## src/rtl/mmio_pkg.sv

```systemverilog
`default_nettype none
// ============================================================================
//  Module : mmio_pkg
//  Shared bus widths, GPIO register offsets and MMIO access attributes.
//  Rev    : 1.0
// ============================================================================
package mmio_pkg;

    localparam int DATA_W = 8;
    localparam int ADDR_W = 16;

    localparam logic [2:0] OFF_OUT      = 3'd0;
    localparam logic [2:0] OFF_DIR      = 3'd1;
    localparam logic [2:0] OFF_IN       = 3'd2;
    localparam logic [2:0] OFF_STAT     = 3'd3;
    localparam logic [2:0] OFF_EDGE_EN  = 3'd4;
    localparam logic [2:0] OFF_EDGE_POL = 3'd5;
    localparam logic [2:0] OFF_TOGGLE   = 3'd6;
    localparam logic [2:0] OFF_ID       = 3'd7;

    localparam logic [1:0] ACC_RW  = 2'd0;
    localparam logic [1:0] ACC_RO  = 2'd1;
    localparam logic [1:0] ACC_W1C = 2'd2;
    localparam logic [1:0] ACC_WO  = 2'd3;

    function automatic logic [1:0] gpio_access(input logic [2:0] off);
        case (off)
            OFF_IN, OFF_ID: gpio_access = ACC_RO;
            OFF_STAT:       gpio_access = ACC_W1C;
            OFF_TOGGLE:     gpio_access = ACC_WO;
            default:        gpio_access = ACC_RW;
        endcase
    endfunction

endpackage
`default_nettype wire

```

## src/rtl/sync_2ff.sv

```systemverilog
`default_nettype none
// ============================================================================
//  Module : sync_2ff
//  Two-flop synchroniser for asynchronous inputs, cleared by reset.
//  Rev    : 1.0
// ============================================================================
module sync_2ff #(
    parameter int W = 8
) (
    input  logic         clk,
    input  logic         reset,
    input  logic [W-1:0] d,
    output logic [W-1:0] q
);

    logic [W-1:0] r_s1;
    logic [W-1:0] r_s2;

    always_ff @(posedge clk or posedge reset) begin
        if (reset) begin
            r_s1 <= '0;
            r_s2 <= '0;
        end else begin
            r_s1 <= d;
            r_s2 <= r_s1;
        end
    end

    assign q = r_s2;

endmodule
`default_nettype wire

```

## src/rtl/mmio_gpio_port.sv

```systemverilog
`default_nettype none
// ============================================================================
//  Module : mmio_gpio_port
//  Memory-mapped GPIO target: 8-byte register window, edge-detect IRQ.
//  Rev    : 1.0
// ============================================================================
module mmio_gpio_port
    import mmio_pkg::*;
#(
    parameter logic [15:0] BASE_ADDR = 16'hFF00,
    parameter logic [7:0]  ID_VALUE  = 8'hA1
) (
    input  logic              clk,
    input  logic              reset,
    input  logic [ADDR_W-1:0] address,
    input  logic [DATA_W-1:0] wdata,
    input  logic              mem_read,
    input  logic              mem_write,
    output logic [DATA_W-1:0] rdata,
    output logic              rvalid,
    input  logic [DATA_W-1:0] io_in,
    output logic [DATA_W-1:0] io_out,
    output logic [DATA_W-1:0] io_oe,
    output logic              irq
);

    localparam logic [ADDR_W-4:0] c_win = BASE_ADDR[ADDR_W-1:3];

    logic [DATA_W-1:0] r_out;
    logic [DATA_W-1:0] r_dir;
    logic [DATA_W-1:0] r_stat;
    logic [DATA_W-1:0] r_en;
    logic [DATA_W-1:0] r_pol;
    logic [DATA_W-1:0] r_prev;
    logic [DATA_W-1:0] r_rdata;
    logic              r_rvalid;

    logic              w_hit;
    logic [2:0]        w_off;
    logic              w_rd;
    logic              w_wr;
    logic [DATA_W-1:0] w_sync;
    logic [DATA_W-1:0] w_rise;
    logic [DATA_W-1:0] w_fall;
    logic [DATA_W-1:0] w_ev;
    logic [DATA_W-1:0] w_w1c;
    logic [DATA_W-1:0] w_rmux;

    assign w_hit = (address[ADDR_W-1:3] == c_win);
    assign w_off = address[2:0];
    assign w_rd  = mem_read  & w_hit;
    assign w_wr  = mem_write & w_hit & (gpio_access(w_off) != ACC_RO);

    sync_2ff #(.W(DATA_W)) u_sync (
        .clk   (clk),
        .reset (reset),
        .d     (io_in),
        .q     (w_sync)
    );

    // Per-bit polarity select; only fresh edges count, so EN/POL changes
    // never raise status for history that predates them.
    assign w_rise = w_sync & ~r_prev;
    assign w_fall = ~w_sync & r_prev;
    assign w_ev   = r_en & ((r_pol & w_fall) | (~r_pol & w_rise));
    assign w_w1c  = (w_wr && (w_off == OFF_STAT)) ? wdata : '0;

    always_comb begin
        w_rmux = '0;
        case (w_off)
            OFF_OUT:      w_rmux = r_out;
            OFF_DIR:      w_rmux = r_dir;
            OFF_IN:       w_rmux = w_sync;
            OFF_STAT:     w_rmux = r_stat;
            OFF_EDGE_EN:  w_rmux = r_en;
            OFF_EDGE_POL: w_rmux = r_pol;
            OFF_TOGGLE:   w_rmux = '0;
            OFF_ID:       w_rmux = ID_VALUE;
            default:      w_rmux = '0;
        endcase
    end

    always_ff @(posedge clk or posedge reset) begin
        if (reset) begin
            r_out    <= '0;
            r_dir    <= '0;
            r_stat   <= '0;
            r_en     <= '0;
            r_pol    <= '0;
            r_prev   <= '0;
            r_rdata  <= '0;
            r_rvalid <= 1'b0;
        end else begin
            r_prev   <= w_sync;
            // Set wins over a coincident write-1-to-clear.
            r_stat   <= (r_stat & ~w_w1c) | w_ev;
            r_rvalid <= w_rd;
            // Read mux sees pre-write values, so a combined read+write returns old data.
            if (w_rd) begin
                r_rdata <= w_rmux;
            end
            if (w_wr) begin
                case (w_off)
                    OFF_OUT:      r_out <= wdata;
                    OFF_DIR:      r_dir <= wdata;
                    OFF_EDGE_EN:  r_en  <= wdata;
                    OFF_EDGE_POL: r_pol <= wdata;
                    OFF_TOGGLE:   r_out <= r_out ^ wdata;
                    default:      ;
                endcase
            end
        end
    end

    assign rdata  = r_rdata;
    assign rvalid = r_rvalid;
    assign io_out = r_out;
    assign io_oe  = r_dir;
    assign irq    = |r_stat;

endmodule
`default_nettype wire

```

## config.mk

```make
export PLATFORM = asap7
export DESIGN_NAME = mmio_gpio_port
export DESIGN_NICKNAME = d
export VERILOG_FILES = /design/src/rtl/mmio_pkg.sv /design/src/rtl/sync_2ff.sv /design/src/rtl/mmio_gpio_port.sv
export SDC_FILE = /design/constraint.sdc
export NUM_CORES = 1
export LEC_CHECK = 0
export ABC_AREA = 1
export ABC_CLOCK_PERIOD_IN_PS = 400
export BUFFER_PORTS_ARGS = -buffer_cell BUFx2_ASAP7_75t_R
export CAP_MARGIN = 25
export CORE_ASPECT_RATIO = 0.9
export CORE_MARGIN = 2
export CORE_UTILIZATION = 40
export CORNER = TC
export DETAILED_ROUTE_END_ITERATION = 10
export GPL_TIMING_DRIVEN = 0
export SYNTH_ARGS = -nofsm -noshare
export SYNTH_HDL_FRONTEND = slang
export SYNTH_SLANG_ARGS = --single-unit
```

## constraint.sdc

```tcl
# times in ps, capacitances in fF
create_clock -name clk -period 400 [get_ports clk]
set_input_delay 20 -clock clk [delete_from_list [all_inputs] [get_ports clk]]
set_output_delay 20 -clock clk [all_outputs]
set_load 10 [all_outputs]
```

* Word level (Yosys, flattened, before mapping)
Index checks and enable logic that the tools add are counted.
Storage, ports and cells: bits in registers 73, input bits 36, output and inout port bits 26, logic and storage cells 48
Operators by class: eq/ne operators 9, muxes and demuxes 4, bitwise operators 16, reduce and logical (&&, ||, !) cells 9
Operators by type and width (number):
- 8-bit one-hot mux with 8 select lines | 1
- 8-bit AND | 6
- 8-bit NOT | 4
- 8-bit OR | 2
- 8-bit one-hot mux with 2 select lines | 1
- 13-bit == test, second input constant | 1
- 3-bit == test, second input constant | 4
- 8-bit two-way mux | 1
- 2-bit AND reduction | 4
- 8-bit OR reduction | 1
- 8-bit bitwise XOR | 1
- 3-bit by 2-bit == test with 1-bit output, second input constant | 2
- 2-bit one-hot mux with 3 select lines | 1
- 1-bit AND | 3
- 3-bit by 1-bit == test with 1-bit output, second input constant | 1
- 3-bit logical NOT | 1
- 2-bit by 1-bit != test with 1-bit output, second input constant | 1
- 2-bit nonzero test | 1
- 2-bit OR reduction | 1
- 1-bit logical AND | 1

* Logic depth before layout (Yosys ltp)
Gate-level depths: netlist of the first run.
depth in word-level cells 10, depth in mapped cells 8, mapped depth without buffers 7

* Cells and area by module
A second synthesis of the first run with hierarchy kept.
Second synthesis, totals: cell total of the unflattened synthesis 401, area, all modules 58.743 µm²
By module, submodules not included:
- mmio_gpio_port | times used 1, cells an instance 367, area each 51.394 µm², seq. area each 21.608 µm²
- sync_2ff | times used 1, cells an instance 34, area each 7.348 µm², seq. area each 6.065 µm²

* Worst setup path after synthesis of the first run
No wires, ideal clock.
kind input port to flip-flop, from in address[2], to reg r_dir[5] (netlist: io_oe[5]), setup time 27.2 ps, data arrival time 191.8 ps, required time 372.8 ps, slack 181.0 ps, stages 8, path through BUFx6f > INVx3 > AND3x4 > NOR2x2 > NAND2x2 > BUFx3 > OAI21x1 > OAI21x1
Between the ends: word-level cells in the longest chain between the ends 6
Ends and longest elaborated chain:
- from (decl) | line mmio_gpio_port.sv:15 | input logic [ADDR_W-1:0] address,
- 3-bit == test or 3-bit by 2-bit == test with 1-bit output (tied branches) | line mmio_pkg.sv:27 | case (off)
- 2-bit OR reduction | line mmio_pkg.sv:27
- 2-bit one-hot mux with 3 select lines | line mmio_pkg.sv:27
- 2-bit by 1-bit != test with 1-bit output | line mmio_gpio_port.sv:52 | assign w_wr = mem_write & w_hit & (gpio_access(w_off) != ACC_RO);
- 1-bit AND | line mmio_gpio_port.sv:52
- 2-bit AND reduction (no source line) (*)
- to (signal assigned) | line mmio_gpio_port.sv:105 | OFF_DIR: r_dir <= wdata;
- to (decl) | line mmio_gpio_port.sv:30 | logic [DATA_W-1:0] r_dir;
Every way passes the cells marked *; elsewhere a longest branch is shown, timed or not. A chain may end at the register's enable or synchronous reset.

* Worst setup path in the final report of the first run
from reg r_stat[4], to out irq
Between the ends: word-level cells in the longest chain between the ends 1
Ends and longest elaborated chain:
- from (decl) | line mmio_gpio_port.sv:31 | logic [DATA_W-1:0] r_stat;
- from (signal assigned) | line mmio_gpio_port.sv:96 | r_stat <= (r_stat & ~w_w1c) | w_ev;
- 8-bit OR reduction | line mmio_gpio_port.sv:119 | assign irq = |r_stat;
- to (decl) | line mmio_gpio_port.sv:24 | output logic irq
No other way between the ends.

==> results of run 1 <==
==> worst register-to-register path, stage by stage (launching register included) <==
cell and delay, ps:
DFFASRHQNx1 71, INVx1 21, OR3x1 31, AO21x1 24, NAND2x1 14
==> worst paths after layout <==
kind / startpoint / to / slack, ps
setup / recovery: r_stat[4]$_DFF_PP0_ / irq / 116
hold / removal: io_in[1] / u_sync.r_s1[1]$_DFF_PP0_ / 4
setup reg to reg: r_pol[4]$_DFFE_PP0P_ / r_stat[4]$_DFF_PP0_ / 222
hold reg to reg: u_sync.r_s1[0]$_DFF_PP0_ / u_sync.q[0]$_DFF_PP0_ / 43
max in group asynchronous: reset / u_sync.r_s1[0]$_DFF_PP0_ / 279
min in group asynchronous: reset / u_sync.r_s1[2]$_DFF_PP0_ / 9
==> stage by stage <==
step | total power, uW | hold slack, ps | utilization (%) | instance area (um^2)
4_1_cts | 349 | 0.538 | 52.5 | 73.8
6_report | 347 | 4.13 | 52.8 | 74.1
3_3_place_gp | 198 | 25.4 | 48.8 | 68.5
3_5_place_dp | 200 | 25.5 | 49.2 | 69.2
2_1_floorplan | 186 | 9.62 | - | 61.7
5_1_grt | 360 | 0.419 | 52.8 | 74.1
==> cells in the final DEF, fill, tap and decap left out, types with 4 or more instances in the layout <==
| cell | n |
|---|---|
| AND3x1 | 5 |
| BUFx6f | 7 |
| TIEHIx1 | 73 |
| BUFx3 | 4 |
| NAND3x1 | 6 |
| BUFx2 | 107 |
| OR3x1 | 21 |
| OR2x2 | 4 |
| DFFASRHQNx1 | 73 |
| AOI21x1 | 6 |
| INVx1 | 85 |
| NOR3x1 | 5 |
| BUFx4 | 9 |
| OAI22x1 | 9 |
| OAI21x1 | 82 |
| AO21x1 | 11 |
| NAND2x1 | 47 |
| INVx3 | 4 |
| XOR2x2 | 8 |
| NOR2x1 | 14 |
==> area by class of cell <==
type | instances | share of cell area [%]
Inverter | 90 | 5.47
Buffer | 13 | 2.11
Multi-Input combinational cell | 231 | 34.1
Tie cell | 73 | 4.31
Sequential cell | 73 | 37.3
Clock buffer | 12 | 1.85
Clock inverter | 4 | 0.413
Timing Repair Buffer | 107 | 11.2
Tap cell | 82 | 3.23
==> layer usage <==
layer | up-vias | part of all wire (%) | track usage (%)
M2 | 2367 | 39 | 14.6
M7 | - | 0 | 0
M4 | 44 | 8.8 | 2.72
M6 | 0 | 0 | 0
M3 | 230 | 48 | 12.5
M1 | 1594 | - | -
M5 | 0 | 3.9 | 1.98
==> where the power goes <==
| group | switching (uW) | total, uW | internal (uW) |
|---|---|---|---|
| combinational | 32.9 | 53.7 | 20.8 |
| sequential | 2.22 | 149 | 147 |
| clock | 78.3 | 144 | 65.7 |
==> state kept, by name (all words and copies together) (netlist names) <==
name	count
io_oe	8
r_stat	8
rvalid	1
r_en	8
u_sync.r_s1	8
u_sync.q	8
r_pol	8
io_out	8
r_prev	8
rdata	8
==> cell families after synthesis <==
logic type | after synthesis
xor gates and xnor gates | 8
DFF | 73
and+or+nand+nor | 111
buffers and inverters | 103
AOI/OAI and AO/OA | 112
other | 1
==> what timing repair did <==
item | in CTS | in global routing
hold endpoints to repair | 74 | 4
setup buffers | 0 | 0
hold buffers | 41 | 4
setup endpoints to repair | 0 | 0
==> out/metrics.yaml, run 1 <==
status: "complete, no violations"
post_synth_xor_area_fraction_pct: 2.19
worstHoldPathCells: 4
dieWidth_um: 16.8
max-slew-margin-rel_pct: 64.0
globalplace.congestion: 0.584
fmaxAchievable_ghz: 3.52
cells_along_the_critical_path: "INVx1 > OR5x1 > OR3x1 > BUFx2"
synth-compound-area-share_pct: 22.2
area_growth_pct: 26.5
design.die.area_um2: 259
cts_inserted_buffers: 9
place.port_buffers: 60
yosys.area_share.adder_pct: 0
post_synth_inst_count: 408
synth_simple_gate_area_share_pct: 18.7
worst-setup-path-type: "reg2out"
worst-path-stages: 4
m4_wirelength_um: 119
path_max_fanout: 3
mappedNetlistArea_um2: 58.6
seq_area_frac_synth_pct: 47.2
drc_errors: 0
post_cts_resize_count: 0
startpoint_type: "flip-flop"
finalCriticalPeriod_ps: 284
share_of_cells_above_drive_strength_1_pct: 27.0
synth_area_leaders: "DFFASRHQNx1 47%, OAI21x1 16%, NAND2x1 7.0%"
number_of_storage_elements_in_the_synthesis_netlist: 73
post_layout_nonfiller_instances: 685
floorplan.io_pins: 62
cellLeakagePower_uw: 0.0556
num-fill-cells: 757
crit_path_top_delay_cell: "DFFASRHQNx1"
report.final.hold_viol_count: 0
finalSetupTns_ps: 0
detail_route.vias_per_cell: 6.18
flip_flop_cell_with_the_highest_count_after_synthesis: "DFFASRHQNx1"
finish.net_count: 634
slowest_delay_ps: 58
worst_r2r_path_depth: 4
die_y_um: 15.5
core-area_um2: 140
clk_path_buf_depth: 2
synth.avg_cell_area_um2: 0.144
layout_worst_path_cycle_share_pct: 71.1
tritoncts: "done"
clk_pin_slew_worst_paths_ps: 25
via_count_of_the_first_global_routing_pass: 3937
cap_viol_max_count: 0
global_route.usage.total_pct: 6.49
dp_cells: 624
clkLatencyLatePin_ps: 65
clk_root_buffer_cell: "BUFx4"
initial_core_util_pct: 41.7
critical_path_buf_inv_count: 2
drt-wirelength-per-cell_um: 1.97
worstHoldPathType: "in2reg"
synthDistinctLibCells: 29
place.detailed.hpwl_um: 1010
critPathTopFamily: "simple AND/OR/NAND/NOR gates"
ctsHtreeMaxLevel: 3
timing_worst_slew_pin_value_ps: 115
timing.final.ws_setup_ps: 116
report.final.slew_viol_count: 0
detail_route.wirelength.m2_um: 528
detail-route-antenna-nets: 0
synthDominantCellAreaShare_pct: 47.2
synth.largest_area_cell: "DFFASRHQNx1"
grt_first_pass_wirelength_um: 2110
ys.warnings.count: 1
timing.critical_path.to_type: "output port"
synth_comb_area_leader: "compound AO/OA/AOI/OAI gates"
vias: 4235
placement.setup.worst_slack_ps: 138
ir_worst_vdd_mv: 1.76
firstDrtPassIters: 3
finalWirelength_um: 1350
worst_clock_skew_ps: 4.06
number_of_sinks_on_the_clock_net: 73
p_per_area_nw_per_um2: 4680
synth_async_sr_flop_share_pct: 100
synth.cells.most_frequent: "86 x INVx1, 82 x OAI21x1, 73 x DFFASRHQNx1, 47 x NAND2x1, 21 x OR3x1"
diodes: 0
cp.arrival_ps: 264
m3_wirelength_um: 649
row_count: 41
final-seq-area_um2: 27.7
crit_required_ps: 380
grt_setup_unrepaired: "no"
grt_max_degree: 27
finalSetupViolations: 0
initialDrtViolationCount: 123
overflow: 0
total_area_of_multi_input_combinational_cells_um2: 25.3
post-synth-top-count-cell: "INVx1"
Power figures use the tool's default switching activity.
==> run 2: changes to the inputs <==
ABC_CLOCK_PERIOD_IN_PS = 255   (was 400)
clock period = 255 ps   (was 400 ps; I/O delays follow)
==> out/metrics.yaml, run 2 (same netlist as run 1, synthesis figures left out) <==
row_count: 41  # unchanged
worst_r2r_path_depth: 4  # unchanged
die_y_um: 15.5  # unchanged
detail-route-antenna-nets: 0  # unchanged
globalplace.congestion: 0.584  # unchanged
layout.cells.most_common: "BUFx2"  # unchanged
clk_pin_slew_worst_paths_ps: 23  # was 25 ps
worst_clock_skew_ps: 3.81  # was 4.06 ps
startpoint_type: "flip-flop"  # unchanged
crit_path_top_delay_cell: "DFFASRHQNx1"  # unchanged
worst-setup-path-type: "reg2out"  # unchanged
timing_worst_slew_pin_value_ps: 114  # was 115 ps
clkLatencyLatePin_ps: 64  # was 65 ps
diodes: 0  # unchanged
area_growth_pct: 28.2  # was 26.5%
finalSetupViolations: 1  # was 0
dieWidth_um: 16.8  # unchanged
finish.utilization_pct: 53.5  # was 52.8%
share_of_cells_above_drive_strength_1_pct: 28.9  # was 27.0%
worst_reg2reg_endpoint: "r_stat[4]$_DFF_PP0_"  # unchanged
timing.critical_path.to_type: "output port"  # unchanged
core-area_um2: 140  # unchanged
status: "finished, violations left"  # was complete, no violations
finalCriticalPeriod_ps: 264
cts_inserted_buffers: 9  # unchanged
place.detailed.hpwl_um: 1010  # unchanged
drt-wirelength-per-cell_um: 1.94  # was 1.97 um
slowest_delay_ps: 61  # was 58 ps
firstDrtPassIters: 2  # was 3
drc_errors: 0  # unchanged
floorplan.io_pins: 62  # unchanged
report.final.hold_viol_count: 0  # unchanged
initial_core_util_pct: 41.7  # unchanged
finalWirelength_um: 1350  # about the same
clk_root_buffer_cell: "BUFx4"  # unchanged
cp-endpoint: "irq"  # unchanged
reg_to_reg_slack_setup_ps: 77  # was 222 ps
timing.critical_path.from: "r_stat[6]$_DFF_PP0_"  # was r_stat[4]$_DFF_PP0_
report.final.slew_viol_count: 0  # unchanged
via_count_of_the_first_global_routing_pass: 4031  # was 3,937
placedInstanceArea_um2: 69.2  # unchanged
cap_viol_max_count: 0  # unchanged
initialDrtViolationCount: 119  # was 123
max-slew-margin-rel_pct: 64.3  # was 64.0%
number_of_sinks_on_the_clock_net: 73  # unchanged
detail_route.vias_per_cell: 6.09  # was 6.18
clk_path_buf_depth: 2  # unchanged
ir_worst_vdd_mv: 2.78  # was 1.76 mV
tritoncts: "done"  # unchanged
vias: 4242  # was 4,235
worstHoldPathType: "in2reg"  # unchanged
ctsHtreeMaxLevel: 3  # unchanged
violations_in_the_final_reports: "negative setup slack"
rr_startpoint: "r_pol[4]$_DFFE_PP0P_"  # unchanged
placement.setup.worst_slack_ps: 0.681  # was 138 ps
timing.final.ws_setup_ps: -8.92  # was 116 ps
design.die.area_um2: 259  # unchanged
cp.arrival_ps: 251  # was 264 ps
crit_required_ps: 242  # was 380 ps
path_max_fanout: 3  # unchanged
final.hold.worst_slack_ps: 7.43  # was 4.13 ps
p_per_area_nw_per_um2: 7270  # was 4680 nW/um^2
final_instance_area_um2: 75.1  # was 74.1 um^2
fmaxAchievable_ghz: 3.79
m3_wirelength_um: 661  # was 649 um
grt_setup_unrepaired: "yes"  # was no
grt_max_degree: 27  # unchanged
cells_along_the_critical_path: "INVx2 > OR5x1 > OR3x1 > BUFx6f"  # was INVx1 > OR5x1 > OR3x1 > BUFx2
layout_worst_path_cycle_share_pct: 103
grt_first_pass_wirelength_um: 2140  # was 2110 um
global_route.usage.total_pct: 6.55  # was 6.49%
layout.cells.most_common_list: "116 x BUFx2, 82 x INVx1, 82 x OAI21x1"  # was 107 x BUFx2, 85 x INVx1, 82 x OAI21x1
finish.net_count: 646  # was 634
detail_route.wirelength.m2_um: 533  # was 528 um
overflow: 0  # unchanged
m4_wirelength_um: 111  # was 119 um
place.port_buffers: 60  # unchanged
cellLeakagePower_uw: 0.0572  # was 0.0556 uW
run 2: cell count changes in the layout (fill, tap and decap cells not counted), sizes merged:
cell  before  now
BUF      132  144
run 2: through the flow:
stage	setup TNS, ps	power, uW	std cells
6_report	-8.92	546	697
5_1_grt	-20.3	567	697
4_1_cts	-14.7	551	694
3_5_place_dp	0	313	624
3_3_place_gp	-1697	310	622
2_1_floorplan	0	291	480
run 2: per-layer routing:
layer	vias to the layer above	global-route usage, %	part of all wire [%]
M1	1618	-	-
M2	2373	14.8	39
M3	205	12.8	49
M4	46	2.60	8.2
M5	0	1.85	3.5
M6	0	0	0
M7	-	0	0
run 2: area by class of cell:
type	instances	area, um^2
Buffer	13	1.56
Inverter	90	4.10
Multi-Input combinational cell	231	25.3
Tie cell	73	3.19
Fill cell	766	65.3
Clock inverter	4	0.306
Clock buffer	12	1.37
Timing Repair Buffer	119	9.27
Tap cell	82	2.39
Sequential cell	73	27.7
run 2: timing repair:
| item | CTS | global route |
|---|---|---|
| hold buffers | 54 | 1 |
| hold endpoints to repair | 75 | 1 |
| setup buffers | 0 | 2 |
| setup endpoints to repair | 1 | 1 |
| gates resized for setup | 6 | 0 |
run 2: worst min path at each step:
stage / endpoint / slack (ps) / start / depth (start not counted)
after floorplan: u_sync.r_s1[0]$_DFF_PP0_ / 2 / io_in[0] / 0
after global placement: u_sync.r_s1[4]$_DFF_PP0_ / 18 / io_in[4] / 1
after detailed placement: u_sync.r_s1[7]$_DFF_PP0_ / 18 / io_in[7] / 1
after CTS: r_pol[2]$_DFFE_PP0P_ / 3 / reset / 4
after global routing: io_out[7]$_DFFE_PP0P_ / 5 / wdata[7] / 5
final: rdata[7]$_DFFE_PP0P_ / 7 / mem_read / 5
run 2: critical path: cells and delay by family (launching register included):
| family | cells | cell delay [ps] |
|---|---|---|
| DFF | 1 | 61 |
| and+or+nand+nor | 2 | 84 |
| buffers and inverters | 2 | 40 |
run 2: where the power goes:
part | switching (uW) | leakage, uW | internal, uW
registers | 3.48 | 0.0119 | 230
logic | 52.1 | 0.0432 | 34.5
clock network | 123 | 0.00202 | 103
==> run 3: changes to the inputs <==
ABC_AREA = not set   (was 1)
TNS_END_PERCENT = 10   (was not set)
==> out/metrics.yaml, run 3 <==
finalSetupTns_ps: -12.8  # was -8.92 ps
synth_async_sr_flop_share_pct: 100  # unchanged
clk_pin_slew_worst_paths_ps: 22  # was 23 ps
global_route.usage.total_pct: 6.79  # was 6.55%
status: "finished, violations left"  # unchanged
initial_core_util_pct: 41.3  # was 41.7%
worst_clock_skew_ps: 3.37  # was 3.81 ps
initialDrtViolationCount: 88  # was 119
final_instance_area_um2: 70.4  # was 75.1 um^2
post_synth_inst_count: 368  # was 408
row_count: 40  # was 41
share_of_cells_above_drive_strength_1_pct: 39.4  # was 28.9%
max-slew-margin-rel_pct: 72.2  # was 64.3%
layout_worst_path_cycle_share_pct: 105  # was 103%
worstHoldPathType: "in2reg"  # unchanged
finish.net_count: 602  # was 646
synth.avg_cell_area_um2: 0.148  # was 0.144 um^2
detail_route.vias_per_cell: 6.47  # was 6.09
fmaxAchievable_ghz: 3.73  # was 3.79 GHz
cellLeakagePower_uw: 0.0578  # was 0.0572 uW
synth_area_leaders: "DFFASRHQNx1 51%, NAND2x1 7.2%, OA21x2 6.4%"  # was DFFASRHQNx1 47%, OAI21x1 16%, NAND2x1 7.0%
cts_inserted_buffers: 9  # unchanged
number_of_storage_elements_in_the_synthesis_netlist: 73  # unchanged
synth.largest_area_cell: "DFFASRHQNx1"  # unchanged
tritoncts: "done"  # unchanged
grt_first_pass_wirelength_um: 2090  # was 2140 um
drt-wirelength-per-cell_um: 2.08  # was 1.94 um
postCtsSetupRepairBufs: 0  # unchanged
mappedNetlistArea_um2: 54.5  # was 58.6 um^2
dieWidth_um: 16.3  # was 16.8 um
violations_in_the_final_reports: "negative setup slack"  # unchanged
die_y_um: 15.1  # was 15.5 um
ys.warnings.count: 1  # unchanged
clk_path_buf_depth: 2  # unchanged
vias: 4199  # was 4,242
place.port_buffers: 58  # was 60
timing_worst_slew_pin_value_ps: 89.1  # was 114 ps
seq_area_frac_synth_pct: 50.8  # was 47.2%
cp.arrival_ps: 255  # was 251 ps
num-fill-cells: 711  # was 766
timing.final.ws_setup_ps: -12.8  # was -8.92 ps
final.hold.worst_slack_ps: 4.08  # was 7.43 ps
clkLatencyLatePin_ps: 63  # was 64 ps
m3_wirelength_um: 620  # was 661 um
clk_root_buffer_cell: "BUFx4"  # unchanged
detail_route.wirelength.m2_um: 538  # was 533 um
area_growth_pct: 29.3  # was 28.2%
globalplace.congestion: 0.554  # was 0.584
placedInstanceArea_um2: 64.8  # was 69.2 um^2
timing.critical_path.to_type: "output port"  # unchanged
diodes: 0  # unchanged
report.final.hold_viol_count: 0  # unchanged
core-area_um2: 132  # was 140 um^2
ctsHtreeMaxLevel: 3  # unchanged
synthDistinctLibCells: 35  # was 29
report.final.slew_viol_count: 0  # unchanged
finalWirelength_um: 1350  # about the same
drc_errors: 0  # unchanged
number_of_sinks_on_the_clock_net: 73  # unchanged
flip_flop_cell_with_the_highest_count_after_synthesis: "DFFASRHQNx1"  # unchanged
startpoint_type: "flip-flop"  # unchanged
cap_viol_max_count: 0  # unchanged
path_max_fanout: 3  # unchanged
finalSetupViolations: 1  # unchanged
floorplan.io_pins: 62  # unchanged
crit_required_ps: 242  # about the same
p_per_area_nw_per_um2: 8350  # was 7270 nW/um^2
layout.cells.most_common_list: "121 x BUFx2, 73 x DFFASRHQNx1, 73 x TIEHIx1"  # was 116 x BUFx2, 82 x INVx1, 82 x OAI21x1
synth.cells.most_frequent: "73 x DFFASRHQNx1, 49 x INVx1, 45 x NAND2x1, 34 x OA21x2, 26 x OR3x1"  # was 86 x INVx1, 82 x OAI21x1, 73 x DFFASRHQNx1, 47 x NAND2x1, 21 x OR3x1
grt_setup_unrepaired: "yes"  # unchanged
worst-setup-path-type: "reg2out"  # unchanged
ir_worst_vdd_mv: 3.72  # was 2.78 mV
detail-route-antenna-nets: 0  # unchanged
m4_wirelength_um: 146  # was 111 um
layout.cells.most_common: "BUFx2"  # unchanged
place.detailed.hpwl_um: 961  # was 1010 um
post-synth-top-count-cell: "DFFASRHQNx1"  # was INVx1
firstDrtPassIters: 4  # was 2
via_count_of_the_first_global_routing_pass: 3850  # was 4,031
grt_max_degree: 30  # was 27
overflow: 0  # unchanged
finalCriticalPeriod_ps: 268  # was 264 ps
design.die.area_um2: 246  # was 259 um^2
synthDominantCellAreaShare_pct: 50.8  # was 47.2%
==> run 3: cell count changes after synthesis, moves of 6 or more <==
cell and delta:
OAI21x1 -70, INVx1 -37, OA21x2 +32, OA211x2 +13
AO21x1 +12, AND2x2 +10, NOR2x1 -10, OAI22x1 -9
XOR2x2 -8, OR2x2 +7, AOI21x1 +6
==> run 3: critical path, stage by stage, from the launching register on <==
cell and delay (ps):
DFFASRHQNx1 71, AND4x1 37, AND5x1 45, INVx1 14
BUFx6f 24
==> run 3: through the flow <==
| step | std cells | utilization [%] | setup slack, ps | total power, uW |
|---|---|---|---|---|
| final | 649 | 53.4 | -12.8 | 588 |
| after floorplan | 440 | - | 17.6 | 349 |
| after global routing | 649 | 53.4 | -22.1 | 609 |
| after detailed placement | 580 | 49.2 | -16.5 | 370 |
| after global placement | 578 | 48.7 | -21.2 | 368 |
| after CTS | 648 | 53.4 | -12.6 | 589 |
==> run 3: cells by family (layout without fill, tap and decap cells) <==
kind of cell | count (synthesis) | after routing | share of synthesized area, %
flip-flops | 73 | 73 | 50.8
other | 1 | 73 | 0.0803
buffers and inverters | 67 | 196 | 7.60
AND/OR/NAND/NOR | 122 | 122 | 20.8
AO/OA/AOI/OAI | 105 | 105 | 20.7
==> run 3: per-layer routing <==
metal / vias to the layer above / part of all wire (%) / global-route usage, %
M2: 2363 / 40 / 16.1
M3: 238 / 46 / 12.7
M5: 0 / 3.0 / 2.19
M4: 31 / 11 / 2.34
M6: 0 / 0 / 0
M1: 1567 / - / -
M7: - / 0 / 0
==> run 3: cell type report <==
type                       instances  area (um^2)  share of cell area [%]
sequential                        73         27.7                    39.3
clock buffer                      14         1.49                    2.11
tap                               80         2.33                    3.31
multi-input combinational        227         22.6                    32.1
timing repair buffer             115         8.95                    12.7
buffer                            16         1.87                    2.65
tie                               73         3.19                    4.54
inverter                          51         2.29                    3.25
==> run 3: report_power, final <==
part / switching (uW) / internal (uW) / leakage, uW
clock network: 111 / 101 / 0.00176
logic: 47.1 / 41.1 / 0.0416
registers: 3.46 / 285 / 0.0144
total: 161 / 427 / 0.0578
==> run 3: path summary, 6_finish.rpt <==
path                       depth (start not counted)                    end  slack [ps]                     start
min in group asynchronous                          6   io_oe[5]$_DFFE_PP0P_          21                     reset
max in group asynchronous                          7   rdata[1]$_DFFE_PP0P_         179                     reset
setup / recovery                                   4                    irq         -13       r_stat[4]$_DFF_PP0_
hold reg to reg                                    1  u_sync.q[7]$_DFF_PP0_          44  u_sync.r_s1[7]$_DFF_PP0_
setup reg to reg                                   4   rdata[2]$_DFFE_PP0P_          45     u_sync.q[2]$_DFF_PP0_
hold / removal                                     4       rvalid$_DFF_PP0_           4                address[9]
==> run 3: repair_timing <==
| item | 4_1_cts | 5_1_grt |
|---|---|---|
| hold buffers | 54 | 1 |
| setup endpoints to repair | 1 | 1 |
| resized for setup | 3 | 0 |
| hold endpoints to repair | 65 | 4 |
| pin swaps | 1 | 0 |
